--- src/rtl/int_pkg.sv ---
// int_pkg: shared interrupt sequencer state type and instruction constants
package int_pkg;
  localparam int VEC_W = 3;
  localparam logic [31:0] INSTR_NOP = 32'h0000_0000;
  localparam logic [31:0] JUMP_BASE_DEF = 32'hA000_0000;
  typedef enum logic [2:0] {IDLE, ACK, DRAIN, JUMP, SERVICE, RESTORE} int_seq_state_t;
endpackage

--- src/rtl/int_timeout_ctr.sv ---
// int_timeout_ctr: saturating service-timeout counter with clear, enable and hit
module int_timeout_ctr #(
  parameter int MAX = 8
) (
  input  logic clk,
  input  logic rst_n,
  input  logic clr,
  input  logic en,
  output logic hit
);
  localparam int W = $clog2(MAX + 1);
  localparam logic [W-1:0] LIM = W'(MAX);
  logic [W-1:0] cnt;
  always_ff @(posedge clk or negedge rst_n)
    if (!rst_n) cnt <= '0;
    else if (clr) cnt <= '0;
    else if (en && cnt != LIM) cnt <= cnt + W'(1);
  assign hit = cnt == LIM;
endmodule

--- src/rtl/int_sequencer.sv ---
// int_sequencer: drives pipeline through interrupt entry (stall, drain, jump) and exit (restore)
module int_sequencer
  import int_pkg::*;
#(
  parameter int          NOP_COUNT   = 5,
  parameter logic [31:0] JUMP_BASE   = JUMP_BASE_DEF,
  parameter int          TIMEOUT_CYC = 0
) (
  input  logic             clk,
  input  logic             rst_n,
  input  logic             int_req,
  input  logic [VEC_W-1:0] int_vec,
  input  logic             int_enable,
  input  logic [31:0]      fetch_pc,
  input  logic             rti_retire,
  output logic             int_ack,
  output logic             fetch_stall,
  output logic             inj_valid,
  output logic [31:0]      inj_instr,
  output logic [31:0]      epc,
  output logic             pc_restore,
  output logic             int_done,
  output logic             busy,
  output logic             int_timeout
);
  localparam logic [3:0] DRAIN_LAST = 4'(NOP_COUNT - 1);
  int_seq_state_t state;
  logic [3:0] drain_cnt;
  logic [VEC_W-1:0] vec_q;
  logic timeout_q;
  logic hit;
  always_ff @(posedge clk or negedge rst_n)
    if (!rst_n) begin
      state <= IDLE;
      drain_cnt <= '0;
      vec_q <= '0;
      epc <= '0;
      timeout_q <= 1'b0;
    end else begin
      case (state)
        IDLE: if (int_req && int_enable) begin
          state <= ACK;
          vec_q <= int_vec;
          epc <= fetch_pc;
        end
        ACK: begin
          drain_cnt <= '0;
          state <= DRAIN;
        end
        DRAIN: begin
          drain_cnt <= drain_cnt + 4'd1;
          if (drain_cnt == DRAIN_LAST) state <= JUMP;
        end
        JUMP: state <= SERVICE;
        SERVICE: begin
          if (hit) timeout_q <= 1'b1;
          if (rti_retire) state <= RESTORE;
        end
        RESTORE: begin
          timeout_q <= 1'b0;
          state <= IDLE;
        end
        default: state <= IDLE;
      endcase
    end
  generate
    if (TIMEOUT_CYC != 0) begin : g_tmo
      int_timeout_ctr #(.MAX(TIMEOUT_CYC)) u_tmo (
        .clk   (clk),
        .rst_n (rst_n),
        .clr   (!(state == JUMP || state == SERVICE)),
        .en    (state == JUMP || state == SERVICE),
        .hit   (hit)
      );
    end else begin : g_no_tmo
      assign hit = 1'b0;
    end
  endgenerate
  assign int_ack     = state == ACK;
  assign fetch_stall = state == ACK || state == DRAIN || state == JUMP;
  assign inj_valid   = state == DRAIN || state == JUMP;
  assign inj_instr   = state == JUMP ? (JUMP_BASE | {{(31 - VEC_W){1'b0}}, vec_q, 1'b0}) : INSTR_NOP;
  assign pc_restore  = state == RESTORE;
  assign int_done    = state == RESTORE;
  assign busy        = state != IDLE;
  assign int_timeout = timeout_q | (state == SERVICE && hit);
endmodule

--- config.mk ---
export PLATFORM = asap7
export DESIGN_NAME = int_sequencer
export DESIGN_NICKNAME = d
export VERILOG_FILES = /design/src/rtl/int_pkg.sv /design/src/rtl/int_timeout_ctr.sv /design/src/rtl/int_sequencer.sv
export SDC_FILE = /design/constraint.sdc
export NUM_CORES = 1
export LEC_CHECK = 0
export CORE_AREA = 2 2 10.7 12.6
export CORNER = BC
export DETAILED_ROUTE_END_ITERATION = 8
export DIE_AREA = 0 0 12.7 14.6
export DONT_BUFFER_PORTS = 1
export SLEW_MARGIN = 20
export SYNTH_ARGS = -nofsm -noshare
export SYNTH_HDL_FRONTEND = slang
export SYNTH_SLANG_ARGS = --single-unit
--- constraint.sdc ---
# times in ps, capacitances in fF
create_clock -name clk -period 430 [get_ports clk]
set_input_delay 21.5 -clock clk [delete_from_list [all_inputs] [get_ports clk]]
set_output_delay 21.5 -clock clk [all_outputs]
set_load 1 [all_outputs]
[Word-level counts from Yosys, hierarchy flattened]
Cells that the tools add are included.
Cells by class
  muxes and demuxes: 6
  add/subtract/negate cells: 1
  reduce and logical (&&, ||, !) cells: 9
  equal/unequal tests: 9
Operators with widths (count)
  $mux 32: 1
  $pmux 3 s5: 1
  $mux 3: 3
  $pmux 4 s2: 1
  $eq 3x2->1 const B: 2
  $eq 3x3->1 const B: 2
  $ne 2x2->1 const B: 3
  $add 4x1->4 const B: 1
  $eq 4x3->1 const B: 1
  $eq 3x1->1 const B: 1
  $logic_not 3->1: 1
  $logic_or 1x1->1: 3
  $reduce_and 3->1: 1
  $reduce_bool 3->1: 1
  $reduce_and 2->1: 1
  $reduce_bool 2->1: 1
  $logic_and 1x1->1: 1
Word-level totals
  logic and storage cells: 29
  register bits after elaboration: 42
  input port bits: 40
  output and inout port bits: 71

[Logic depth before layout (Yosys ltp)]
Gate-level depths: netlist of the first run.
  depth after elaboration: 3
  depth in mapped cells: 7
  gate-level depth less buffers: 5

[Least setup slack after synthesis of the first run]
Ideal clock, no wire load.
  path kind: reg-to-reg
  from: register state[2]
  to: register drain_cnt[2]
  setup time: 14.6 ps
  arrival: 144.4 ps
  data required time: 415.4 ps
  path buffers: 0
  setup slack: 271.0 ps
  cell stages (with the launch flop): 5
  period minus slack after synthesis: 159.0 ps
  cells stage by stage: DFFASRHQNx1 INVx4 OR5x1 XNOR2x2 AND2x2
On the way
  cells in the longest elaborated chain, start to end: 2
  elaborated cells on any way between the ends: 4
  those cells by class: eq/ne (2); mux (1); reduce/logical (1)
Ends and longest elaborated chain
  start, declared: line int_sequencer.sv:27  | int_seq_state_t state;
  start signal, assigned: line int_sequencer.sv:34  | state <= IDLE;
  start signal, assigned: line int_sequencer.sv:42  | state <= ACK;
  start signal, assigned: line int_sequencer.sv:48  | state <= DRAIN;
  $eq 3x2->1 or $eq 3x1->1 (tied branches): line int_sequencer.sv:40  | case (state)
  $pmux 4 s2 or $reduce_bool 2->1 (tied branches)
  end signal, assigned: line int_sequencer.sv:51  | drain_cnt <= drain_cnt + 4'd1;
  end, declared: line int_sequencer.sv:28  | logic [3:0] drain_cnt;
Several ways; a longest one is shown, not always the timed one.
A chain may end at the register's enable or synchronous reset.

[Worst setup path in the final report of the first run]
  from: register state[2]
  to: register epc[30]
On the way
  cells in the longest elaborated chain, start to end: 2
Ends and longest elaborated chain
  $logic_not 3->1: line int_sequencer.sv:40
  $reduce_and 2->1 (no source line)
  end signal, assigned: line int_sequencer.sv:44  | epc <= fetch_pc;
  end, declared: line int_sequencer.sv:20  | output logic [31:0] epc,
Every way passes these cells.

==> out/metrics.csv, run 1 <==
stage;metric;value;unit
outcome;status;finished, final reports clean;
synth;count leader, synth;DFFASRHQNx1;
synth;Synth Cell Area;30.84;µm²
sta;Period Utilization, post-route;0.6659;
clocking;Root Driver;BUFx2;
sta;final setup fails;0;
worst_setup_path;reg2reg setup slack;144;ps
floorplanning;die height;14.60;µm
clocking;number of CTS-inserted buffers;5;
floorplanning;I/O pin count;111;
sta;RSZ-0062 raised after global routing;no;
finish;design area;38.70;µm²
routing;antenna violation net count after detailed routing;0;
finish;FILL cells;466;
routing;DR pass1 iterations;2;
finish;Total Nets Final;373;
routing;DR DRC count;0;
min_path;worst hold path type;in -> async;
sta;Worst slew margin;0.3687;
routing;post-DR wirelength/cell;1.707;µm
synth;Synth area leaders;DFFASRHQNx1 52%, NOR2x1 11%, AO21x2 10%, BUFx2 7.1%, INVx1 5.1%;
sta;Hold Slack;2.002;ps
synth;cell count after synthesis;222;
synth;Yosys top cell by area;DFFASRHQNx1;
grt;GRT Total Usage;0.04515;
sta;FMAX;3492;MHz
synth;Mapped Avg Cell Area;0.1389;µm²
grt;vias in the first global route;2073;
clocking;postcts setup bufs;0;
finish;ANT cells;0;
worst_setup_path;Critical Path AT;313;ps
synth;Unique masters post-synth;27;
power;Pwr per Cell Area;19000;nW/µm²
floorplanning;# rows;38;
synth;ys async rst share;1.000;
worst_setup_path;kind of end point of the critical path;flip-flop;
synth;flops & latches, synth;42;
placed_design;port bufs;0;
floorplanning;die area;185.4;µm²
clocking;clk sinks;42;
job;Max-Cap Viols;0;
synth;synth warn;1;
finish;area grow syn2layout;25.48;%
worst_setup_path;Crit Path Category;reg -> reg;
synth;Synth top area share;0.5163;
sta;Final Hold Viols;0;
placed_design;RD Place Congestion;0.5550;
clocking;Clock transition at path regs;26;ps
placed_design;Final HPWL DP;542.5;µm
finish;layout cell share with drive strength beyond 1;0.3724;
sta;Slew Limit Fails;0;
clocking;CTS Buffer Depth;2;
power;Leak;15.31;nW
routing;Initial DRC Count;56;
synth;sequential area share after synthesis;0.5163;
grt;grt total ovfl;0;
routing;Via density;5.110;
grt;first-pass GRT wire length;1.082;mm
placed_design;Placed Area;32.79;µm²
sta;Layout Skew;3.870;ps
worst_setup_path;worst-path maximum fanout;53;
sta;Final min period;286.3;ps
grt;pin count of the biggest net entering global routing;54;
finish;multi-input combinational cell area;9.637;µm²
worst_setup_path;CP required;456;ps
synth;Synth top cells by count;42 x DFFASRHQNx1, 40 x NOR2x1, 36 x INVx1;
worst_setup_path;CP startpoint kind;flip-flop;
floorplanning;initial core utilization;0.3479;
floorplanning;core footprint;88.65;µm²
synth;Post-synth top flop;DFFASRHQNx1;
sta;Setup TNS;0;ps
routing;via count;2090;
clocking;H-Tree Depth;2;
clocking;Clock Latency Late Sink;39;ps
routing;final WL;698;µm
power;total power;0.7352;mW
power;maximum vdd drop;3.221;mV
clocking;CTS tree;done;
floorplanning;die width;12.70;µm
finish;FF/Latch Area;15.92;µm²
sta;Least-Margin Pin Slew;202.0;ps
==> layer usage <==
layer  track usage  wire length, µm  up-vias
M1               -                -      801
M5         0.02661               65        0
M2         0.08248              229     1069
M7               0                0        -
M4         0.02796               89       65
M3         0.08608              314      155
M6               0                0        0
==> where the power goes <==
part | internal (mW) | switching, mW
clock | 0.0217 | 0.0435
combinational | 0.204 | 0.152
sequential | 0.248 | 0.0661
total | 0.474 | 0.262
==> final timing paths <==
kind	from	end	depth (start not counted)
worst min-delay path	rst_n	drain_cnt[0]	1
worst max-delay path	state[2]	epc[30]	4
min in group clk	rti_retire	state[0]	3
worst max register to register	state[2]	epc[30]	4
worst min register to register	drain_cnt[1]	drain_cnt[1]	1
max in group asynchronous	rst_n	epc[5]	1
==> cell families after synthesis <==
family          after synthesis  synth area share
compound gates               43            0.1409
other cells                   2          0.002837
xor+xnor                      1          0.005201
buf+inv                      79            0.1683
simple gates                 55            0.1664
flops                        42            0.5163
==> layout make-up <==
cell class | count | share of cell area
clock buffers | 7 | 0.01319
tie cells | 70 | 0.07913
repair buffers | 75 | 0.1417
well taps | 76 | 0.05727
inverters | 40 | 0.04823
flip-flops and latches | 42 | 0.4115
multi-input cells | 99 | 0.2491
==> flip-flops by register name, summed over array words and instances (netlist names) <==
| name | cells |
|---|---|
| epc | 32 |
| drain_cnt | 4 |
| state | 3 |
| vec_q | 3 |
==> stage by stage <==
stage,instances,utilization,setup slack (ps)
final,409,0.4365,143.7
after global routing,409,0.4365,155.7
after CTS,409,0.4365,163.0
after detailed placement,328,0.3699,179.2
after global placement,328,0.3699,182.9
after floorplan,290,-,271.0
==> placed cells by master, fill, tap and decap left out <==
master	n
OR5x1	1
NOR2x1	40
INVx2	1
OAI21x1	1
AND5x2	1
TIELOx1	28
OA21x2	1
TIEHIx1	42
OR3x2	1
OR3x1	3
AOI22x1	1
INVx3	2
AND3x1	1
AO21x1	8
OA211x2	1
BUFx3	1
NAND2x1	1
AND2x2	2
AND4x1	3
OR4x1	2
BUFx2	81
DFFASRHQNx1	42
XNOR2x2	1
AO21x2	31
INVx1	36
INVx4	1
==> repair_timing <==
action | CTS | global route
setup endpoints to repair | 0 | 0
endpoints found under the hold margin | 78 | 0
hold buffers | 74 | 0
resized for setup | 0 | 0
==> critical path, cell delays in order (launching register included) <==
cell and delay, ps:
DFFASRHQNx1 66, AND5x2 90, BUFx3 47, AO21x2 22, BUFx2 13
No activity file was read; power rests on OpenSTA's default activity.
==> run 2, diff against run 1 <==
==> constraint.sdc (replaced) <==
# times in ps, capacitances in fF
create_clock -name clk -period 260 [get_ports clk]
set_input_delay 13 -clock clk [delete_from_list [all_inputs] [get_ports clk]]
set_output_delay 13 -clock clk [all_outputs]
set_load 1 [all_outputs]
==> out/metrics.csv, run 2 (synthesis gave the netlist of run 1 again) <==
stage;metric;value;unit
grt;GRT Total Usage;0.04814;
clocking;CTS Buffer Depth;2;
routing;DR pass1 iterations;4;
clocking;CTS tree;done;
grt;pin count of the biggest net entering global routing;43;
finish;commonest non-fill, non-tap cell in the layout;BUFx2;
finish;most frequent cells in the layout;117 x BUFx2, 42 x DFFASRHQNx1, 42 x TIEHIx1, 40 x NOR2x1, 36 x INVx1;
sta;Final Hold Viols;0;
worst_setup_path;kind of end point of the critical path;flip-flop;
clocking;clk sinks;42;
sta;Hold Slack;6.672;ps
routing;post-DR wirelength/cell;1.672;µm
worst_setup_path;worst-path maximum fanout;40;
floorplanning;die area;185.4;µm²
min_path;worst hold path type;in -> async;
worst_setup_path;CP startpoint kind;flip-flop;
clocking;Clock transition at path regs;27;ps
clocking;number of CTS-inserted buffers;5;
floorplanning;core footprint;88.65;µm²
floorplanning;initial core utilization;0.3479;
routing;via count;2255;
worst_setup_path;Crit Path Category;reg -> reg;
sta;Slew Limit Fails;0;
floorplanning;die height;14.60;µm
grt;gr busiest metal;M3;
finish;area grow syn2layout;35.60;%
grt;M4 usage;0.03093;
power;total power;1.275;mW
clocking;hold_buf cts;101;
sta;Worst slew margin;0.5559;
finish;Largest register FFs;32;
routing;antenna violation net count after detailed routing;0;
sta;Least-Margin Pin Slew;142.1;ps
job;Max-Cap Viols;0;
finish;Total Nets Final;411;
finish;Most flops, register;epc;
grt;GR Util M2;0.08798;
placed_design;RD Place Congestion;0.5435;
sta;Period Utilization, post-route;0.8264;
routing;DR DRC count;0;
worst_setup_path;Critical Path AT;242;ps
floorplanning;I/O pin count;111;
sta;Setup TNS;0;ps
placed_design;port bufs;0;
clocking;H-Tree Depth;2;
finish;layout cell share with drive strength beyond 1;0.4382;
grt;Global Route M3 Usage;0.09224;
routing;Via density;5.033;
finish;ANT cells;0;
clocking;CTS resizes;0;
grt;grt total ovfl;0;
finish;Largest regs;epc x32, drain_cnt x4;
worst_setup_path;CP required;288;ps
sta;Final min period;214.9;ps
clocking;Root Driver;BUFx2;
placed_design;Final HPWL DP;541.2;µm
grt;vias in the first global route;2206;
floorplanning;die width;12.70;µm
power;Pwr per Cell Area;30500;nW/µm²
sta;final setup fails;0;
power;maximum vdd drop;5.071;mV
power;Leak;17.35;nW
outcome;status;finished, final reports clean;
sta;RSZ-0062 raised after global routing;no;
grt;first-pass GRT wire length;1.155;mm
floorplanning;# rows;38;
sta;FMAX;4654;MHz
sta;Layout Skew;3.145;ps
clocking;postcts setup bufs;0;
clocking;Clock Latency Late Sink;39;ps
routing;Initial DRC Count;65;
routing;final WL;749;µm
-- run 2: cell count changes in the layout (fill, tap and decap cells not counted) --
cell,previous run,this run
BUFx8,0,1
BUFx2,81,117
BUFx12,0,1
BUFx3,1,2
-- run 2: power by group --
group,switching [mW],total [mW],internal [mW]
clock,0.0783,0.152,0.0742
sequential,0.110,0.520,0.410
combinational,0.258,0.603,0.345
total,0.446,1.28,0.829
-- run 2: cell type report --
class,instances,area [µm²]
tap,76,2.216
multi-input combinational,99,9.637
fill,471,46.83
sequential,42,15.92
clock buffer,8,0.8456
inverter,40,1.866
tie,70,3.062
timing repair buffer,113,8.267
-- run 2: path summary, 6_finish.rpt --
kind	start	slack, ps	endpoint	depth (start not counted)
setup / recovery	state[2]	45	epc[19]	4
hold / removal	rst_n	7	state[1]	2
setup reg to reg	state[2]	45	epc[19]	4
hold reg to reg	drain_cnt[1]	45	drain_cnt[1]	1
max in group asynchronous	rst_n	222	vec_q[2]	2
min in group clk	int_req	7	state[0]	4
-- run 2: layer usage --
| metal | up-vias | routed length (µm) |
|---|---|---|
| M1 | 878 | - |
| M2 | 1161 | 243 |
| M3 | 148 | 338 |
| M4 | 68 | 95 |
| M5 | 0 | 72 |
| M6 | 0 | 0 |
| M7 | - | 0 |
-- run 2: critical path, stage by stage (launching register included) --
cell,delay [ps]
DFFASRHQNx1,66
AND5x2,35
BUFx3,38
AO21x2,29
BUFx2,13
-- run 2: stage by stage --
step / util / cell area [µm²] / worst slack [ps] / cells
2_1_floorplan: - / 33.81 / 101.0 / 290
3_5_place_dp: 0.3709 / 32.88 / 71.59 / 329
5_1_grt: 0.4717 / 41.82 / 43.77 / 448
4_1_cts: 0.4635 / 41.09 / 55.75 / 438
3_3_place_gp: 0.3709 / 32.88 / 75.30 / 329
6_report: 0.4717 / 41.82 / 45.14 / 448
==> run 3, diff against run 2 <==
==> constraint.sdc (replaced) <==
# times in ps, capacitances in fF
create_clock -name clk -period 223 [get_ports clk]
set_input_delay 11.15 -clock clk [delete_from_list [all_inputs] [get_ports clk]]
set_output_delay 11.15 -clock clk [all_outputs]
set_load 1 [all_outputs]
==> out/metrics.csv, run 3 (synthesis gave the netlist of run 1 again) <==
stage;metric;value;unit
routing;final WL;762;µm
grt;pin count of the biggest net entering global routing;50;
sta;Setup TNS;0;ps
power;maximum vdd drop;7.042;mV
worst_setup_path;CP startpoint kind;flip-flop;
worst_setup_path;Critical Path AT;229;ps
routing;DR DRC count;0;
sta;Worst slew margin;0.5609;
sta;final setup fails;0;
sta;FMAX;4962;MHz
floorplanning;die area;185.4;µm²
outcome;status;finished, final reports clean;
finish;Largest register FFs;32;
placed_design;port bufs;0;
power;switching share of power;0.3579;
clocking;clk sinks;42;
finish;Total Nets Final;411;
finish;Most flops, register;epc;
clocking;H-Tree Depth;2;
clocking;CTS tree;done;
grt;vias in the first global route;2283;
routing;post-DR wirelength/cell;1.705;µm
routing;Via density;5.043;
routing;M4 Routed Length;88;µm
finish;Largest regs;epc x32, drain_cnt x4;
clocking;Clock Latency Late Sink;39;ps
power;Comb pwr share;0.490;
grt;first-pass GRT wire length;1.184;mm
routing;DR WL M3;358;µm
floorplanning;I/O pin count;111;
placed_design;RD Place Congestion;0.5443;
worst_setup_path;CP required;250;ps
power;total power;1.438;mW
clocking;CTS resizes;0;
clocking;Root Driver;BUFx2;
finish;layout cell share with drive strength beyond 1;0.4367;
power;Pwr per Cell Area;34610;nW/µm²
finish;ANT cells;0;
power;sequential share of power;0.422;
floorplanning;# rows;38;
finish;commonest non-fill, non-tap cell in the layout;BUFx2;
routing;via count;2254;
power;Leak;17.10;nW
sta;Layout Skew;3.639;ps
sta;Final min period;201.5;ps
worst_setup_path;Crit Path Category;reg -> reg;
floorplanning;die height;14.60;µm
sta;Least-Margin Pin Slew;140.5;ps
sta;Slew Limit Fails;0;
worst_setup_path;kind of end point of the critical path;flip-flop;
grt;GRT Total Usage;0.04942;
routing;wl on M2;250;µm
job;Max-Cap Viols;0;
routing;antenna violation net count after detailed routing;0;
routing;DR pass1 iterations;2;
placed_design;Final HPWL DP;541;µm
clocking;number of CTS-inserted buffers;5;
finish;area grow syn2layout;34.70;%
worst_setup_path;worst-path maximum fanout;49;
power;Int Pwr;0.9232;mW
clocking;Clock transition at path regs;27;ps
sta;RSZ-0062 raised after global routing;no;
floorplanning;core footprint;88.65;µm²
sta;Period Utilization, post-route;0.9038;
grt;grt total ovfl;0;
routing;Initial DRC Count;79;
power;Clk pwr share;0.089;
min_path;worst hold path type;in -> reg;
power;sw power;0.5147;mW
floorplanning;initial core utilization;0.3479;
clocking;CTS Buffer Depth;2;
floorplanning;die width;12.70;µm
finish;most frequent cells in the layout;118 x BUFx2, 42 x DFFASRHQNx1, 42 x TIEHIx1, 40 x NOR2x1, 36 x INVx1;
sta;Final Hold Viols;0;
-- run 3: cell types whose count changed in the layout (fill, tap and decap cells not counted), sizes merged --
cell  change
BUF       -1
-- run 3: metal layers --
layer  share of wire  global-route usage
M7                 0                   0
M6                 0                   0
M5             0.085             0.02486
M4              0.12             0.02838
M3              0.47             0.09872
M2              0.33             0.09079
-- run 3: final cells by class --
cell class / count / area (µm²)
Clock buffer: 7 / 0.5103
Fill cell: 494 / 47.11
Inverter: 40 / 1.866
Multi-Input combinational cell: 99 / 9.637
Sequential cell: 42 / 15.92
Tap cell: 76 / 2.216
Tie cell: 70 / 3.062
Timing Repair Buffer: 113 / 8.325
-- run 3: what timing repair did --
item / in CTS / in global routing
hold endpoints to repair: 78 / 10
hold buffers: 101 / 10
setup buffers: 0 / 0
-- run 3: path summary, 6_finish.rpt --
path,end,cells after the start,start,slack [ps]
worst min register to register,drain_cnt[1],1,drain_cnt[1],45
min in group asynchronous,epc[19],2,rst_n,7
worst max-delay path,epc[11],4,state[2],21
max in group asynchronous,epc[0],2,rst_n,188
worst min-delay path,epc[28],4,fetch_pc[28],6
worst max register to register,epc[11],4,state[2],21
-- run 3: power groups by stage --
| stage | registers (mW) | clock network, mW | logic (mW) |
|---|---|---|---|
| final | 0.606 | 0.127 | 0.704 |
| after global routing | 0.617 | 0.142 | 0.746 |
| after CTS | 0.606 | 0.134 | 0.703 |
| after detailed placement | 0.614 | 0 | 0.519 |
| after global placement | 0.614 | 0 | 0.515 |
| after floorplan | 0.595 | 0 | 0.527 |
-- run 3: worst max-delay path, stage by stage (launching register included) --
cell and delay, ps:
DFFASRHQNx1 66, AND5x2 36, BUFx6f 24, AO21x2 27
BUFx2 13
-- run 3: stage by stage --
step,std cells,hold slack [ps],instance area [µm²],util,setup slack (ps)
floorplan,290,-5.754,33.81,-,63.96
detailed placement,329,-3.066,32.94,0.3715,42.66
finish,447,5.870,41.54,0.4686,21.46
global route,447,2.205,41.54,0.4686,16.25
CTS,437,-5.214,40.81,0.4604,28.54
global placement,329,-2.879,32.94,0.3715,49.84
